[config.mk]
export PLATFORM = ihp-sg13g2
export DESIGN_NAME = acc_cpu_core_flat
export DESIGN_NICKNAME = d
export VERILOG_FILES = /design/src/rtl/acc_cpu_pkg.sv /design/src/rtl/acc_cpu_if.sv /design/src/rtl/acc_cpu_alu.sv /design/src/rtl/acc_cpu_core.sv /design/src/flat_wrapper.sv
export SDC_FILE = /design/constraint.sdc
export NUM_CORES = 1
export LEC_CHECK = 0
export BUFFER_PORTS_ARGS = -buffer_cell sg13g2_buf_1
export CAP_MARGIN = 20
export CORE_MARGIN = 22
export CORE_UTILIZATION = 50
export CTS_CLUSTER_SIZE = 6
export DETAILED_ROUTE_END_ITERATION = 16
export GPL_TIMING_DRIVEN = 0
export PLACE_DENSITY_LB_ADDON = 0.05
export SLEW_MARGIN = 30
export SYNTH_ARGS = -nofsm -noshare
export SYNTH_HDL_FRONTEND = slang
export SYNTH_SLANG_ARGS = --single-unit
[constraint.sdc]
create_clock -name clk -period 5.21 [get_ports clk]
set_input_delay 1.042 -clock clk [delete_from_list [all_inputs] [get_ports clk]]
set_output_delay 1.042 -clock clk [all_outputs]
set_load 0.1 [all_outputs]
[src/rtl/acc_cpu_pkg.sv]
// acc_cpu_pkg
// Shared definitions for the accumulator CPU core: default widths,
// opcode encodings and the controller state type.
// Optional feature macro: ACC_CPU_ROTATE_EN enables the rotate-through-carry
// opcodes (C = ROL, D = ROR); without it those encodings are illegal.
package acc_cpu_pkg;

  localparam int ACC_DATA_W_DEF = 8;
  localparam int ACC_ADDR_W_DEF = 4;

  localparam logic [3:0] OP_ADD   = 4'h0;
  localparam logic [3:0] OP_SUB   = 4'h1;
  localparam logic [3:0] OP_STORE = 4'h2;
  localparam logic [3:0] OP_LOAD  = 4'h3;
  localparam logic [3:0] OP_LOADI = 4'h4;
  localparam logic [3:0] OP_AND   = 4'h5;
  localparam logic [3:0] OP_OR    = 4'h6;
  localparam logic [3:0] OP_XOR   = 4'h7;
  localparam logic [3:0] OP_NOT   = 4'h8;
  localparam logic [3:0] OP_SHL   = 4'h9;
  localparam logic [3:0] OP_SHR   = 4'hA;
  localparam logic [3:0] OP_ADDM  = 4'hB;
  localparam logic [3:0] OP_ROL   = 4'hC;
  localparam logic [3:0] OP_ROR   = 4'hD;

  // Controller state; plain vector with named constants so the encoding
  // stays visible in waveforms and netlists.
  typedef logic [1:0] state_t;
  localparam state_t ST_IDLE = 2'd0;
  localparam state_t ST_EXEC = 2'd1;
  localparam state_t ST_DONE = 2'd2;

endpackage

[src/rtl/acc_cpu_if.sv]
// acc_cpu_if
// Instruction handshake and architectural status bundle of the core.
//   instr_valid/instr_ready : instruction handshake
//   instr_op/operand/addr   : opcode, immediate, scratch-memory address
//   acc_out, flag_c, flag_z : accumulator and flags (registered)
//   done, err               : completion pulse, illegal-opcode indication
// Modports: master = instruction producer, slave = the core.
interface acc_cpu_if
  import acc_cpu_pkg::*;
#(
  parameter int DATA_W = ACC_DATA_W_DEF,
  parameter int ADDR_W = ACC_ADDR_W_DEF
);

  logic              instr_valid;
  logic              instr_ready;
  logic [3:0]        instr_op;
  logic [DATA_W-1:0] instr_operand;
  logic [ADDR_W-1:0] instr_addr;
  logic [DATA_W-1:0] acc_out;
  logic              flag_c;
  logic              flag_z;
  logic              done;
  logic              err;

  modport master (
    output instr_valid, instr_op, instr_operand, instr_addr,
    input  instr_ready, acc_out, flag_c, flag_z, done, err
  );

  modport slave (
    input  instr_valid, instr_op, instr_operand, instr_addr,
    output instr_ready, acc_out, flag_c, flag_z, done, err
  );

endinterface

[src/rtl/acc_cpu_alu.sv]
// acc_cpu_alu
// Purely combinational datapath: computes the next accumulator value and
// carry for one instruction, and flags undefined opcodes.
//   op_i      : opcode
//   acc_i     : current accumulator
//   operand_i : immediate operand
//   mem_i     : scratch-memory word at the instruction address
//   carry_i   : current carry flag
//   result_o  : new accumulator value (acc_i for non-writing ops)
//   carry_o   : new carry flag (carry_i where carry is preserved)
//   illegal_o : opcode undefined in this build
// Optional feature macro: ACC_CPU_ROTATE_EN (opcodes C/D rotate through carry).
module acc_cpu_alu
  import acc_cpu_pkg::*;
#(
  parameter int DATA_W = ACC_DATA_W_DEF
) (
  input  logic [3:0]        op_i,
  input  logic [DATA_W-1:0] acc_i,
  input  logic [DATA_W-1:0] operand_i,
  input  logic [DATA_W-1:0] mem_i,
  input  logic              carry_i,
  output logic [DATA_W-1:0] result_o,
  output logic              carry_o,
  output logic              illegal_o
);

  // One extra bit holds carry-out for additions and borrow for subtraction.
  logic [DATA_W:0] ext;

  always_comb begin
    ext       = '0;
    result_o  = acc_i;
    carry_o   = carry_i;
    illegal_o = 1'b0;
    case (op_i)
      OP_ADD: begin
        ext      = {1'b0, acc_i} + {1'b0, operand_i};
        result_o = ext[DATA_W-1:0];
        carry_o  = ext[DATA_W];
      end
      OP_SUB: begin
        ext      = {1'b0, acc_i} - {1'b0, operand_i};
        result_o = ext[DATA_W-1:0];
        carry_o  = ext[DATA_W];
      end
      OP_STORE: result_o = acc_i;
      OP_LOAD:  result_o = mem_i;
      OP_LOADI: result_o = operand_i;
      OP_AND:   result_o = acc_i & operand_i;
      OP_OR:    result_o = acc_i | operand_i;
      OP_XOR:   result_o = acc_i ^ operand_i;
      OP_NOT:   result_o = ~acc_i;
      OP_SHL: begin
        result_o = {acc_i[DATA_W-2:0], 1'b0};
        carry_o  = acc_i[DATA_W-1];
      end
      OP_SHR: begin
        result_o = {1'b0, acc_i[DATA_W-1:1]};
        carry_o  = acc_i[0];
      end
      OP_ADDM: begin
        ext      = {1'b0, acc_i} + {1'b0, mem_i};
        result_o = ext[DATA_W-1:0];
        carry_o  = ext[DATA_W];
      end
`ifdef ACC_CPU_ROTATE_EN
      // Rotates treat {carry, acc} as one DATA_W+1 bit ring.
      OP_ROL: begin
        result_o = {acc_i[DATA_W-2:0], carry_i};
        carry_o  = acc_i[DATA_W-1];
      end
      OP_ROR: begin
        result_o = {carry_i, acc_i[DATA_W-1:1]};
        carry_o  = acc_i[0];
      end
`endif
      default: illegal_o = 1'b1;
    endcase
  end

endmodule

[src/rtl/acc_cpu_core.sv]
// acc_cpu_core
// Single-accumulator CPU core with a small scratch memory. One instruction
// is accepted in IDLE, executed in EXEC (all state commits on that edge)
// and reported with a one-cycle done pulse in DONE.
//   clk, rst : clock, asynchronous active-high reset
//   bus      : acc_cpu_if.slave (instruction handshake + status outputs)
// Optional feature macro: ACC_CPU_ROTATE_EN (handled inside acc_cpu_alu).
module acc_cpu_core
  import acc_cpu_pkg::*;
#(
  parameter int DATA_W = ACC_DATA_W_DEF,
  parameter int ADDR_W = ACC_ADDR_W_DEF
) (
  input  logic      clk,
  input  logic      rst,
  acc_cpu_if.slave  bus
);

  localparam int DEPTH = 1 << ADDR_W;

  state_t            state_q, state_d;
  logic [3:0]        op_q;
  logic [DATA_W-1:0] operand_q;
  logic [ADDR_W-1:0] addr_q;
  logic [DATA_W-1:0] acc_q;
  logic              c_q, z_q, err_q;
  logic [DATA_W-1:0] mem_q [DEPTH];

  logic [DATA_W-1:0] alu_result;
  logic              alu_carry, alu_illegal;

  acc_cpu_alu #(.DATA_W(DATA_W)) u_alu (
    .op_i      (op_q),
    .acc_i     (acc_q),
    .operand_i (operand_q),
    .mem_i     (mem_q[addr_q]),
    .carry_i   (c_q),
    .result_o  (alu_result),
    .carry_o   (alu_carry),
    .illegal_o (alu_illegal)
  );

  // Fixed three-state sequence; only the IDLE exit waits on the producer.
  always_comb begin
    state_d = state_q;
    case (state_q)
      ST_IDLE: if (bus.instr_valid) state_d = ST_EXEC;
      ST_EXEC: state_d = ST_DONE;
      ST_DONE: state_d = ST_IDLE;
      default: state_d = ST_IDLE;
    endcase
  end

  always_ff @(posedge clk or posedge rst) begin
    if (rst) state_q <= ST_IDLE;
    else     state_q <= state_d;
  end

  // Latch the instruction on acceptance so the producer may change it later.
  always_ff @(posedge clk or posedge rst) begin
    if (rst) begin
      op_q      <= '0;
      operand_q <= '0;
      addr_q    <= '0;
    end else if (state_q == ST_IDLE && bus.instr_valid) begin
      op_q      <= bus.instr_op;
      operand_q <= bus.instr_operand;
      addr_q    <= bus.instr_addr;
    end
  end

  // Illegal opcodes leave acc and flags untouched; STORE keeps acc and Z
  // while the ALU hands back the old carry.
  always_ff @(posedge clk or posedge rst) begin
    if (rst) begin
      acc_q <= '0;
      c_q   <= 1'b0;
      z_q   <= 1'b1;
      err_q <= 1'b0;
    end else if (state_q == ST_EXEC) begin
      err_q <= alu_illegal;
      if (!alu_illegal) begin
        c_q <= alu_carry;
        if (op_q != OP_STORE) begin
          acc_q <= alu_result;
          z_q   <= (alu_result == '0);
        end
      end
    end
  end

  always_ff @(posedge clk or posedge rst) begin
    if (rst) begin
      for (int i = 0; i < DEPTH; i++) mem_q[i] <= '0;
    end else if (state_q == ST_EXEC && op_q == OP_STORE) begin
      mem_q[addr_q] <= acc_q;
    end
  end

  assign bus.instr_ready = (state_q == ST_IDLE);
  assign bus.done        = (state_q == ST_DONE);
  assign bus.err         = err_q & (state_q == ST_DONE);
  assign bus.acc_out     = acc_q;
  assign bus.flag_c      = c_q;
  assign bus.flag_z      = z_q;

endmodule

[src/flat_wrapper.sv]
// flat-port wrapper written by rule: the top's interface ports become plain ports
module acc_cpu_core_flat import acc_cpu_pkg::*;
#(
  parameter int DATA_W = ACC_DATA_W_DEF,
  parameter int ADDR_W = ACC_ADDR_W_DEF
)
  (clk, rst, bus_instr_valid, bus_instr_op, bus_instr_operand, bus_instr_addr, bus_instr_ready, bus_acc_out, bus_flag_c, bus_flag_z, bus_done, bus_err);
  acc_cpu_if #(.DATA_W(DATA_W), .ADDR_W(ADDR_W)) bus_i ();
  input  logic clk;
  input  logic rst;
  input wire logic [$bits(bus_i.instr_valid)-1:0] bus_instr_valid;
  input wire logic [$bits(bus_i.instr_op)-1:0] bus_instr_op;
  input wire logic [$bits(bus_i.instr_operand)-1:0] bus_instr_operand;
  input wire logic [$bits(bus_i.instr_addr)-1:0] bus_instr_addr;
  output wire logic [$bits(bus_i.instr_ready)-1:0] bus_instr_ready;
  output wire logic [$bits(bus_i.acc_out)-1:0] bus_acc_out;
  output wire logic [$bits(bus_i.flag_c)-1:0] bus_flag_c;
  output wire logic [$bits(bus_i.flag_z)-1:0] bus_flag_z;
  output wire logic [$bits(bus_i.done)-1:0] bus_done;
  output wire logic [$bits(bus_i.err)-1:0] bus_err;
  assign bus_i.instr_valid = bus_instr_valid;
  assign bus_i.instr_op = bus_instr_op;
  assign bus_i.instr_operand = bus_instr_operand;
  assign bus_i.instr_addr = bus_instr_addr;
  assign bus_instr_ready = bus_i.instr_ready;
  assign bus_acc_out = bus_i.acc_out;
  assign bus_flag_c = bus_i.flag_c;
  assign bus_flag_z = bus_i.flag_z;
  assign bus_done = bus_i.done;
  assign bus_err = bus_i.err;
  acc_cpu_core #(.DATA_W(DATA_W), .ADDR_W(ADDR_W)) u_core (.clk(clk), .rst(rst), .bus(bus_i));
endmodule
==> flow_summary.json, run 1 <==
{
  "cp_slowest_cell": "buf_1",
  "ioPinCount": 32,
  "holdPathStages": 2,
  "final_antenna_net_count": 0,
  "rows": 48,
  "rsz0062_at_grt": "no",
  "power_switching_w": 0.00148,
  "synth.area.top_cells": "dfrbpq_1 (46%), mux2_1 (11%), mux4_1 (7.4%), o21ai_1 (5.9%), nand2_1 (5.1%)",
  "grt_use_metal4_pct": 0.811,
  "grt_overflow_total": 0,
  "utilization_pct": 58.1,
  "slew-limit-headroom_pct": 82.5,
  "p_leak_nw": 994,
  "final_layout_size_suffix_gt1_share_pct": 7.33,
  "finalPower_w": 0.00487,
  "worstHoldPathType": "flip-flop to flip-flop",
  "wire_per_inst_um": 35.6,
  "drt_iter0_markers": 521,
  "antenna_cells": 0,
  "synth_warnings": 1,
  "reg2reg_depth": 17,
  "violations": "max-fanout violations",
  "n_tap_cell": 0,
  "cts_resized": 0,
  "final.setup.tns_ns": 0,
  "synth_nets": 971,
  "p_int_w": 0.00339,
  "drt-total-wl_mm": 40.3,
  "synth_cell_type_count": 38,
  "clock_latency_ns": 0.37,
  "die_height_um": 228,
  "grt_busiest_layer": "Metal2",
  "start_util_pct": 50.7,
  "grt_pass1_wl_mm": 60.7,
  "viasPerCell": 7.14,
  "max-vdd-ir-drop_mv": 6.08,
  "hpwlAfterDp_mm": 31.5,
  "final_common_cell": "buf_1",
  "cp_cell_sequence": "buf_16, buf_1, buf_16, buf_1, buf_8, buf_1, buf_2, buf_1, nor3_1, nor3_2, o21ai_1, a21o_1, nand3b_1, and3_2, nand4_1, nor4_2, a22oi_1",
  "worst_slack_ns": 1.62,
  "die_w_um": 228,
  "tightest_slew_ns": 0.440,
  "portBuffers": 31,
  "syn_avg_cell_area_sq_um": 17.7,
  "gp_congestion": 0.462,
  "worst_clock_skew_ns": 0.00795,
  "dieArea_sq_um": 51900,
  "synth_flop_cell": "dfrbpq_1",
  "ys_ff_latch": 157,
  "htreeDepth": 5,
  "drv_slew": 0,
  "cap_violations": 0,
  "worst-path-max-fanout": 8,
  "comb_power_share_pct": 33.6,
  "clockBufferDepth": 3,
  "synth_area_leader_cell": "dfrbpq_1",
  "p_per_area_nw_per_um2": 252,
  "cpMostUsedCell": "buf_1",
  "vias": 8078,
  "post-route-period-util_pct": 68.9,
  "globalRouteTotalUtil_pct": 10.5,
  "cts_buffers": 49,
  "setup_viol": 0,
  "drcViolationCount": 0,
  "crit_path_start_kind": "flip-flop",
  "area_growth_pct": 14.5,
  "period_minus_slack_ns": 3.59,
  "required_ns": 5.44,
  "critical_path_class": "flip-flop to flip-flop",
  "max_stage_delay_ns": 0.33,
  "grt_start_max_net_pins": 17,
  "cp-end-kind": "flip-flop",
  "fin_nets": 1150,
  "grt_antenna_before_repair": 0,
  "clk_pin_slew_ns": 0.03,
  "grt_pass1_vias": 8067,
  "core_area_sq_um": 33300,
  "ys_seq_area_share_pct": 45.6,
  "swShare_pct": 30.4,
  "fill_cells": 1731,
  "layout_common_cells": "buf_1 (208), dfrbpq_1 (157), nand2_1 (119)",
  "clkPwrFrac_pct": 27.4,
  "synth_top_area_share_pct": 45.6,
  "cts_root_buf": "buf_8",
  "drt_pass1_iterations": 4,
  "critical_path_arrival_ns": 3.82,
  "cts_sinks": 157,
  "fmax_ghz": 0.279,
  "cts_tree": "built",
  "hold_viol": 0,
  "use_metal3_pct": 15.8,
  "postCtsHoldBufs": 0,
  "postCtsSetupBuffers": 0,
  "metal2_usage_pct": 26.6,
  "syn_area_sq_um": 16900,
  "seqPwrFrac_pct": 39.0,
  "syn-instance-count": 952,
  "holdWs_ns": 0.282,
  "status": "finished, violations left",
  "drv_fanout": 1,
  "place_worst_setup_slack_ns": 1.63
}
## metal layers
metal   wire, um  part of all wire (%)
Metal5         0                     0
Metal3     17300                    43
Metal4      2510                   6.2
Metal2     20500                    51
## cells by family after synthesis
family | after synthesis | share of synthesized area, %
mux | 139 | 18.8
compound gates | 197 | 11.7
simple gates | 307 | 15.5
xor+xnor | 22 | 1.89
buf+inv | 130 | 6.47
flops | 157 | 45.6
## per-stage QoR
step / area, sq um / std cells
final: 19300 / 1132
after global routing: 19300 / 1132
after CTS: 19300 / 1132
after detailed placement: 17800 / 1080
after global placement: 17100 / 983
after floorplan: 16900 / 952
## worst max-delay path: cells and delay by family (launching register included)
kind / cells / cell delay [ns]
and+or+nand+nor: 6 / 0.98
DFF: 1 / 0.21
buffers and inverters: 8 / 1.80
AOI/OAI and AO/OA: 3 / 0.47
## cell usage after synthesis (all sizes together) (16+ instances only)
master	instances
nand2	119
inv	29
xnor2	16
nand2b	17
o21ai	109
a21oi	40
a221oi	20
buf	101
mux2	106
nor3	25
mux4	33
dfrbpq	157
nor2	56
nand3	18
a22oi	18
## registers in the layout, indices dropped and copies added (netlist names)
signal,cells
u_core.mem_q,128
u_core.bus.acc_out,8
u_core.operand_q,8
u_core.addr_q,4
u_core.op_q,4
u_core.state_q,2
u_core.bus.flag_c,1
u_core.bus.flag_z,1
u_core.err_q,1
## area by class of cell
class                   count  area (sq um)  area share [%]
clock buffers              49          1500            7.78
flip-flops and latches    157          7690            39.8
inverters                  29           165           0.854
clock inverters             3          16.3          0.0845
multi-input cells         665          8100            41.9
repair buffers            128           929            4.81
plain buffers             101           927            4.80
## power groups by stage
stage	combinational (W)	sequential (W)	clock, W
4_1_cts	0.00162	0.00190	0.00134
5_1_grt	0.00177	0.00191	0.00139
3_5_place_dp	0.00161	0.00191	0
6_report	0.00163	0.00190	0.00134
3_3_place_gp	0.00151	0.00193	0
2_1_floorplan	0.00106	0.00202	0
## path summary, 6_finish.rpt
check / start / slack (ns) / end
max: u_core.addr_q[1] / 1.62 / u_core.bus.flag_z
min: u_core.mem_q[105] / 0.28 / u_core.mem_q[105]
max reg2reg: u_core.addr_q[1] / 1.62 / u_core.bus.flag_z
min reg2reg: u_core.mem_q[105] / 0.28 / u_core.mem_q[105]
max in group asynchronous: rst / 3.32 / u_core.mem_q[44]
min in group asynchronous: rst / 1.19 / u_core.operand_q[3]
Power figures use the tool's default switching activity.
==> run 2: changes to the inputs <==
==> constraint.sdc (replaced) <==
create_clock -name clk -period 3 [get_ports clk]
set_input_delay 0.6 -clock clk [delete_from_list [all_inputs] [get_ports clk]]
set_output_delay 0.6 -clock clk [all_outputs]
set_load 0.1 [all_outputs]
==> run 2 against run 1 <==
- the run still ends with max-fanout violations unresolved
- flip-flop and latch count is the same
- final area grew 0.25%
- clock skew shrank 0.0032 ns
- worst hold slack lost 0.00058 ns
- via count grew 0.52%
- register-to-register slack lost 1.4 ns
- die area is the same
- power grew 74%
- clock power grew 73%
- utilization grew 0.15 points
- maximum frequency grew 27%
- non-clock buffer count grew 3
- critical path type unchanged
- largest cell class unchanged
==> flow_summary.json, run 2 (synthesized netlist as in run 1, its figures left out) <==
{
  "status": "finished, violations left",
  "violations": "max-fanout violations",
  "antenna_cells": 0,
  "worst-path-max-fanout": 8,
  "required_ns": 3.24,
  "grt_overflow_total": 0,
  "postCtsHoldBufs": 0,
  "drv_fanout": 1,
  "viasPerCell": 7.15,
  "p_leak_nw": 989,
  "die_height_um": 228,
  "wire_per_inst_um": 35.2,
  "portBuffers": 31,
  "slew-limit-headroom_pct": 82.7,
  "ioPinCount": 32,
  "drt_iter0_markers": 487,
  "grt_antenna_before_repair": 0,
  "gp_congestion": 0.463,
  "fin_cells": 1135,
  "clock_latency_ns": 0.37,
  "critical_path_class": "flip-flop to flip-flop",
  "fmax_ghz": 0.355,
  "path_buf_inv": 6,
  "cp_cell_sequence": "buf_16, buf_4, buf_16, buf_4, buf_8, buf_2, mux4_1, nor3_1, nor4_2, nand2_1, a221oi_1, nor2_2, a21oi_2, mux2_1, a221oi_1, a21oi_1",
  "r2r-start": "u_core.addr_q[1]",
  "max_stage_delay_ns": 0.39,
  "rsz0062_at_grt": "no",
  "final_layout_size_suffix_gt1_share_pct": 8.11,
  "vias": 8120,
  "n_tap_cell": 0,
  "dpl_cell_area_sq_um": 17800,
  "clockBufferDepth": 3,
  "hpwlAfterDp_mm": 30.8,
  "final_antenna_net_count": 0,
  "worst_clock_skew_ns": 0.00474,
  "highest_layer": "Metal5",
  "drt_pass1_iterations": 5,
  "max-vdd-ir-drop_mv": 4.13,
  "start_util_pct": 50.7,
  "fin_nets": 1153,
  "grt_start_max_net_pins": 17,
  "regArea_sq_um": 7690,
  "period_minus_slack_ns": 2.82,
  "area_growth_pct": 14.8,
  "p_per_area_nw_per_um2": 437,
  "cp-end-kind": "flip-flop",
  "crit_start": "u_core.addr_q[1]",
  "multi_input_area_sq_um": 8100,
  "crit_path_start_kind": "flip-flop",
  "die_w_um": 228,
  "dieArea_sq_um": 51900,
  "drt-total-wl_mm": 39.9,
  "tightest_slew_ns": 0.433,
  "htreeDepth": 5,
  "metal2Wirelength_mm": 19.7,
  "cts_root_buf": "buf_8",
  "post-route-period-util_pct": 93.9,
  "grt_pass1_wl_mm": 60.0,
  "clk_pin_slew_ns": 0.03,
  "cp_slowest_cell": "nor4_2",
  "critical_path_arrival_ns": 3.05,
  "drcViolationCount": 0,
  "layout_common_cells": "buf_1 (203), dfrbpq_1 (157), nand2_1 (119)",
  "drv_slew": 0,
  "hold_start": "u_core.mem_q[41]",
  "setup_viol": 0,
  "largest_reg_flops": 128,
  "design_area_sq_um": 19400,
  "grt_pass1_vias": 8039,
  "rows": 48,
  "top_register": "u_core.mem_q",
  "hold_viol": 0,
  "dp.cells": 1079,
  "fill_cells": 1751,
  "dr_wl_metal4_mm": 2.95,
  "worstHoldPathType": "flip-flop to flip-flop",
  "finalPower_w": 0.00847,
  "crit_family": "buffers and inverters",
  "metal3_length_mm": 17.3,
  "final_common_cell": "buf_1",
  "cts_tree": "built",
  "core_area_sq_um": 33300,
  "cts_sinks": 157,
  "cap_violations": 0,
  "cts_buffers": 49,
  "globalRouteTotalUtil_pct": 10.3
}
run 2: cell types whose count changed in the layout (fill, tap and decap cells not counted), sizes merged:
cell | before | now
buf | 278 | 281
run 2: layer usage:
layer   GRT usage, %  up-vias
Metal1             -     3888
Metal5             0        -
Metal4         0.896       10
Metal2          25.7     3910
Metal3          15.9      312
run 2: path summary, 6_finish.rpt:
| kind | slack (ns) | endpoint | cells after the start |
|---|---|---|---|
| max | 0.18 | u_core.bus.acc_out[7] | 16 |
| max reg2reg | 0.18 | u_core.bus.acc_out[7] | 16 |
| max in group asynchronous | 1.56 | u_core.mem_q[43] | 6 |
| min reg2reg | 0.28 | u_core.mem_q[41] | 2 |
| min in group asynchronous | 0.84 | u_core.mem_q[93] | 4 |
| min | 0.28 | u_core.mem_q[41] | 2 |
run 2: tightest hold or removal path, stage by stage (launching register included):
cell,delay [ns]
dfrbpq_1,0.17
nand2_1,0.04
o21ai_1,0.04
run 2: layout make-up:
| type | instances | share of cell area, % |
|---|---|---|
| timing repair buffer | 131 | 5.04 |
| buffer | 101 | 4.78 |
| clock buffer | 49 | 7.76 |
| sequential | 157 | 39.7 |
| clock inverter | 3 | 0.0843 |
| multi-input combinational | 665 | 41.8 |
| inverter | 29 | 0.861 |
run 2: where the power goes:
part	switching [W]	internal, W
Clock	0.000732	0.00158
Combinational	0.00175	0.00110
Sequential	0.0000913	0.00320
Total	0.00258	0.00589
run 2: per-stage QoR:
| stage | setup TNS [ns] | utilization [%] | hold WS (ns) | setup slack [ns] |
|---|---|---|---|---|
| CTS | 0 | 58.2 | 0.283 | 0.0242 |
| global route | 0 | 58.3 | 0.289 | 0.0449 |
| detailed placement | -3.77 | 53.5 | 0.276 | -0.617 |
| finish | 0 | 58.3 | 0.282 | 0.184 |
| floorplan | 0 | - | 0.262 | 0.829 |
| global placement | 0 | 51.4 | 0.272 | 0.187 |
run 2: what timing repair did:
action                     4_1_cts  5_1_grt
hold endpoints to repair         0        0
setup buffers                    2        2
pin swaps                        2        2
resized for setup                4        4
setup endpoints to repair       17        2
==> run 3: changes to the inputs <==
--- a/config.mk
+++ b/config.mk
@@ -8,11 +8,12 @@
 export BUFFER_PORTS_ARGS = -buffer_cell sg13g2_buf_1
 export CAP_MARGIN = 20
 export CORE_MARGIN = 22
-export CORE_UTILIZATION = 50
+export CORE_UTILIZATION = 56
 export CTS_CLUSTER_SIZE = 6
 export DETAILED_ROUTE_END_ITERATION = 16
 export GPL_TIMING_DRIVEN = 0
 export PLACE_DENSITY_LB_ADDON = 0.05
+export SKIP_CTS_REPAIR_TIMING = 1
 export SLEW_MARGIN = 30
 export SYNTH_ARGS = -nofsm -noshare
 export SYNTH_HDL_FRONTEND = slang
==> run 3 against run 2 <==
- the run still ends with max-fanout violations unresolved
- critical path type unchanged
- first-iteration DRC count shrank 0.21%
- count of clock-buffer cells in the layout stayed put
- final cell count unchanged
- die area is 8.7% lower
- clock power barely moved
- clock skew increased by 0.0022 ns
- sequential share of layout area hardly changed
- routed wire length decreased by 2.8%
- utilization up 7.5 points
- non-clock buffer count is the same
- global-route usage increased by 0.59 points
- worst setup slack worse by 0.046 ns
==> flow_summary.json, run 3 (synthesized netlist as in run 1, its figures left out) <==
{
  "status": "finished, violations left",
  "rsz0062_at_grt": "no",
  "dieArea_sq_um": 47400,
  "setup_viol": 0,
  "dr_wl_metal4_mm": 3.13,
  "drt_pass1_iterations": 5,
  "clkPwrFrac_pct": 27.3,
  "place_worst_setup_slack_ns": -0.582,
  "max_stage_delay_ns": 0.26,
  "cp-end-kind": "flip-flop",
  "r2r-start": "u_core.addr_q[1]",
  "final_common_cell": "buf_1",
  "n_tap_cell": 0,
  "drt-total-wl_mm": 38.8,
  "seqPwrFrac_pct": 39.0,
  "period_minus_slack_ns": 2.86,
  "cpMostUsedCell": "buf_2",
  "rows": 45,
  "final_layout_size_suffix_gt1_share_pct": 7.93,
  "r2r-end": "u_core.bus.flag_z",
  "reg2reg_depth": 17,
  "crit_start": "u_core.addr_q[1]",
  "viasPerCell": 7.16,
  "cts_sinks": 157,
  "required_ns": 3.23,
  "slew-limit-headroom_pct": 83.0,
  "start_util_pct": 57.3,
  "die_w_um": 218,
  "grt_antenna_before_repair": 0,
  "comb_power_share_pct": 33.7,
  "violations": "max-fanout violations",
  "p_int_w": 0.00589,
  "top_register": "u_core.mem_q",
  "final.setup.tns_ns": 0,
  "area_growth_pct": 14.8,
  "p_per_area_nw_per_um2": 436,
  "highest_layer": "Metal5",
  "crit_path_start_kind": "flip-flop",
  "r2r_setup_slack_ns": 0.14,
  "endpoint": "u_core.bus.flag_z",
  "cp_cell_sequence": "buf_16, buf_4, buf_16, buf_4, buf_8, buf_2, buf_2, buf_2, nor3_1, nor3_2, o21ai_1, a221oi_1, mux2_1, a21o_2, nand4_1, nor4_2, a22oi_1",
  "critical_path_arrival_ns": 3.09,
  "drv_slew": 0,
  "grt_start_max_net_pins": 17,
  "swShare_pct": 30.2,
  "gp_congestion": 0.485,
  "clockBufferDepth": 3,
  "worst_clock_skew_ns": 0.00690,
  "hpwlAfterDp_mm": 30.0,
  "layout_common_cells": "buf_1 (205), dfrbpq_1 (157), nand2_1 (119)",
  "drt_iter0_markers": 486,
  "clk_pin_slew_ns": 0.03,
  "wire_per_inst_um": 34.2,
  "grt_overflow_total": 0,
  "worst-path-max-fanout": 8,
  "metal2Wirelength_mm": 18.9,
  "cts_buffers": 49,
  "fmax_ghz": 0.349,
  "fin_nets": 1153,
  "grt_pass1_vias": 8082,
  "portBuffers": 31,
  "cts_root_buf": "buf_8",
  "globalRouteTotalUtil_pct": 10.9,
  "max-vdd-ir-drop_mv": 9.45,
  "die_height_um": 218,
  "htreeDepth": 5,
  "drcViolationCount": 0,
  "cts_tree": "built",
  "critical_path_class": "flip-flop to flip-flop",
  "power_switching_w": 0.00255,
  "clock_latency_ns": 0.37,
  "ioPinCount": 32,
  "p_leak_nw": 763,
  "antenna_cells": 0,
  "worstHoldPathType": "flip-flop to flip-flop",
  "post-route-period-util_pct": 95.4,
  "metal3_length_mm": 16.7,
  "final_antenna_net_count": 0,
  "vias": 8130,
  "drv_fanout": 1,
  "core_area_sq_um": 29500,
  "finalPower_w": 0.00845,
  "worst_slack_ns": 0.138,
  "largest_reg_flops": 128,
  "tightest_slew_ns": 0.427,
  "grt_pass1_wl_mm": 59.0,
  "hold_viol": 0,
  "cap_violations": 0,
  "cp_slowest_cell": "a221oi_1"
}
-- run 3: final cells by class --
class / instances / area [sq um]
fill: 1402 / 10100
multi-input combinational: 665 / 8100
sequential: 157 / 7690
clock buffer: 49 / 1500
timing repair buffer: 131 / 973
buffer: 101 / 927
inverter: 29 / 167
clock inverter: 3 / 16.3
-- run 3: power groups by stage --
| stage | Clock, W | Combinational, W | Sequential [W] |
|---|---|---|---|
| 4_1_cts | 0.00230 | 0.00279 | 0.00330 |
| 3_3_place_gp | 0 | 0.00260 | 0.00333 |
| 3_5_place_dp | 0 | 0.00278 | 0.00332 |
| 5_1_grt | 0.00241 | 0.00306 | 0.00332 |
| 6_report | 0.00230 | 0.00285 | 0.00330 |
| 2_1_floorplan | 0 | 0.00184 | 0.00349 |
-- run 3: layer usage --
metal	up-vias	global-route usage, %
Metal2	3897	26.5
Metal4	8	1.60
Metal1	3888	-
Metal3	337	16.9
Metal5	-	0
-- run 3: how the worst min path moves through the flow --
| stage | startpoint | end | slack [ns] | cells after the start |
|---|---|---|---|---|
| 3_5_place_dp | u_core.mem_q[78] | u_core.mem_q[78] | 0.28 | 2 |
| 5_1_grt | u_core.mem_q[70] | u_core.mem_q[70] | 0.30 | 2 |
| 2_1_floorplan | u_core.err_q | u_core.err_q | 0.26 | 2 |
| 4_1_cts | u_core.mem_q[78] | u_core.mem_q[78] | 0.28 | 2 |
| 6_report | u_core.mem_q[33] | u_core.mem_q[33] | 0.28 | 2 |
| 3_3_place_gp | u_core.mem_q[36] | u_core.mem_q[36] | 0.27 | 2 |
-- run 3: per-stage QoR --
stage / util [%] / hold slack, ns / cells / instance area, sq um
2_1_floorplan: - / 0.262 / 952 / 16900
3_3_place_gp: 58.0 / 0.272 / 983 / 17100
3_5_place_dp: 60.4 / 0.277 / 1078 / 17800
4_1_cts: 65.5 / 0.284 / 1130 / 19300
5_1_grt: 65.7 / 0.296 / 1135 / 19400
6_report: 65.7 / 0.283 / 1135 / 19400
-- run 3: critical path, delay by kind of cell, from the launching register on --
family	cells	cell delay [ns]
compound gates	4	0.60
buf+inv	8	1.09
flops	1	0.21
mux	1	0.16
simple gates	4	0.66
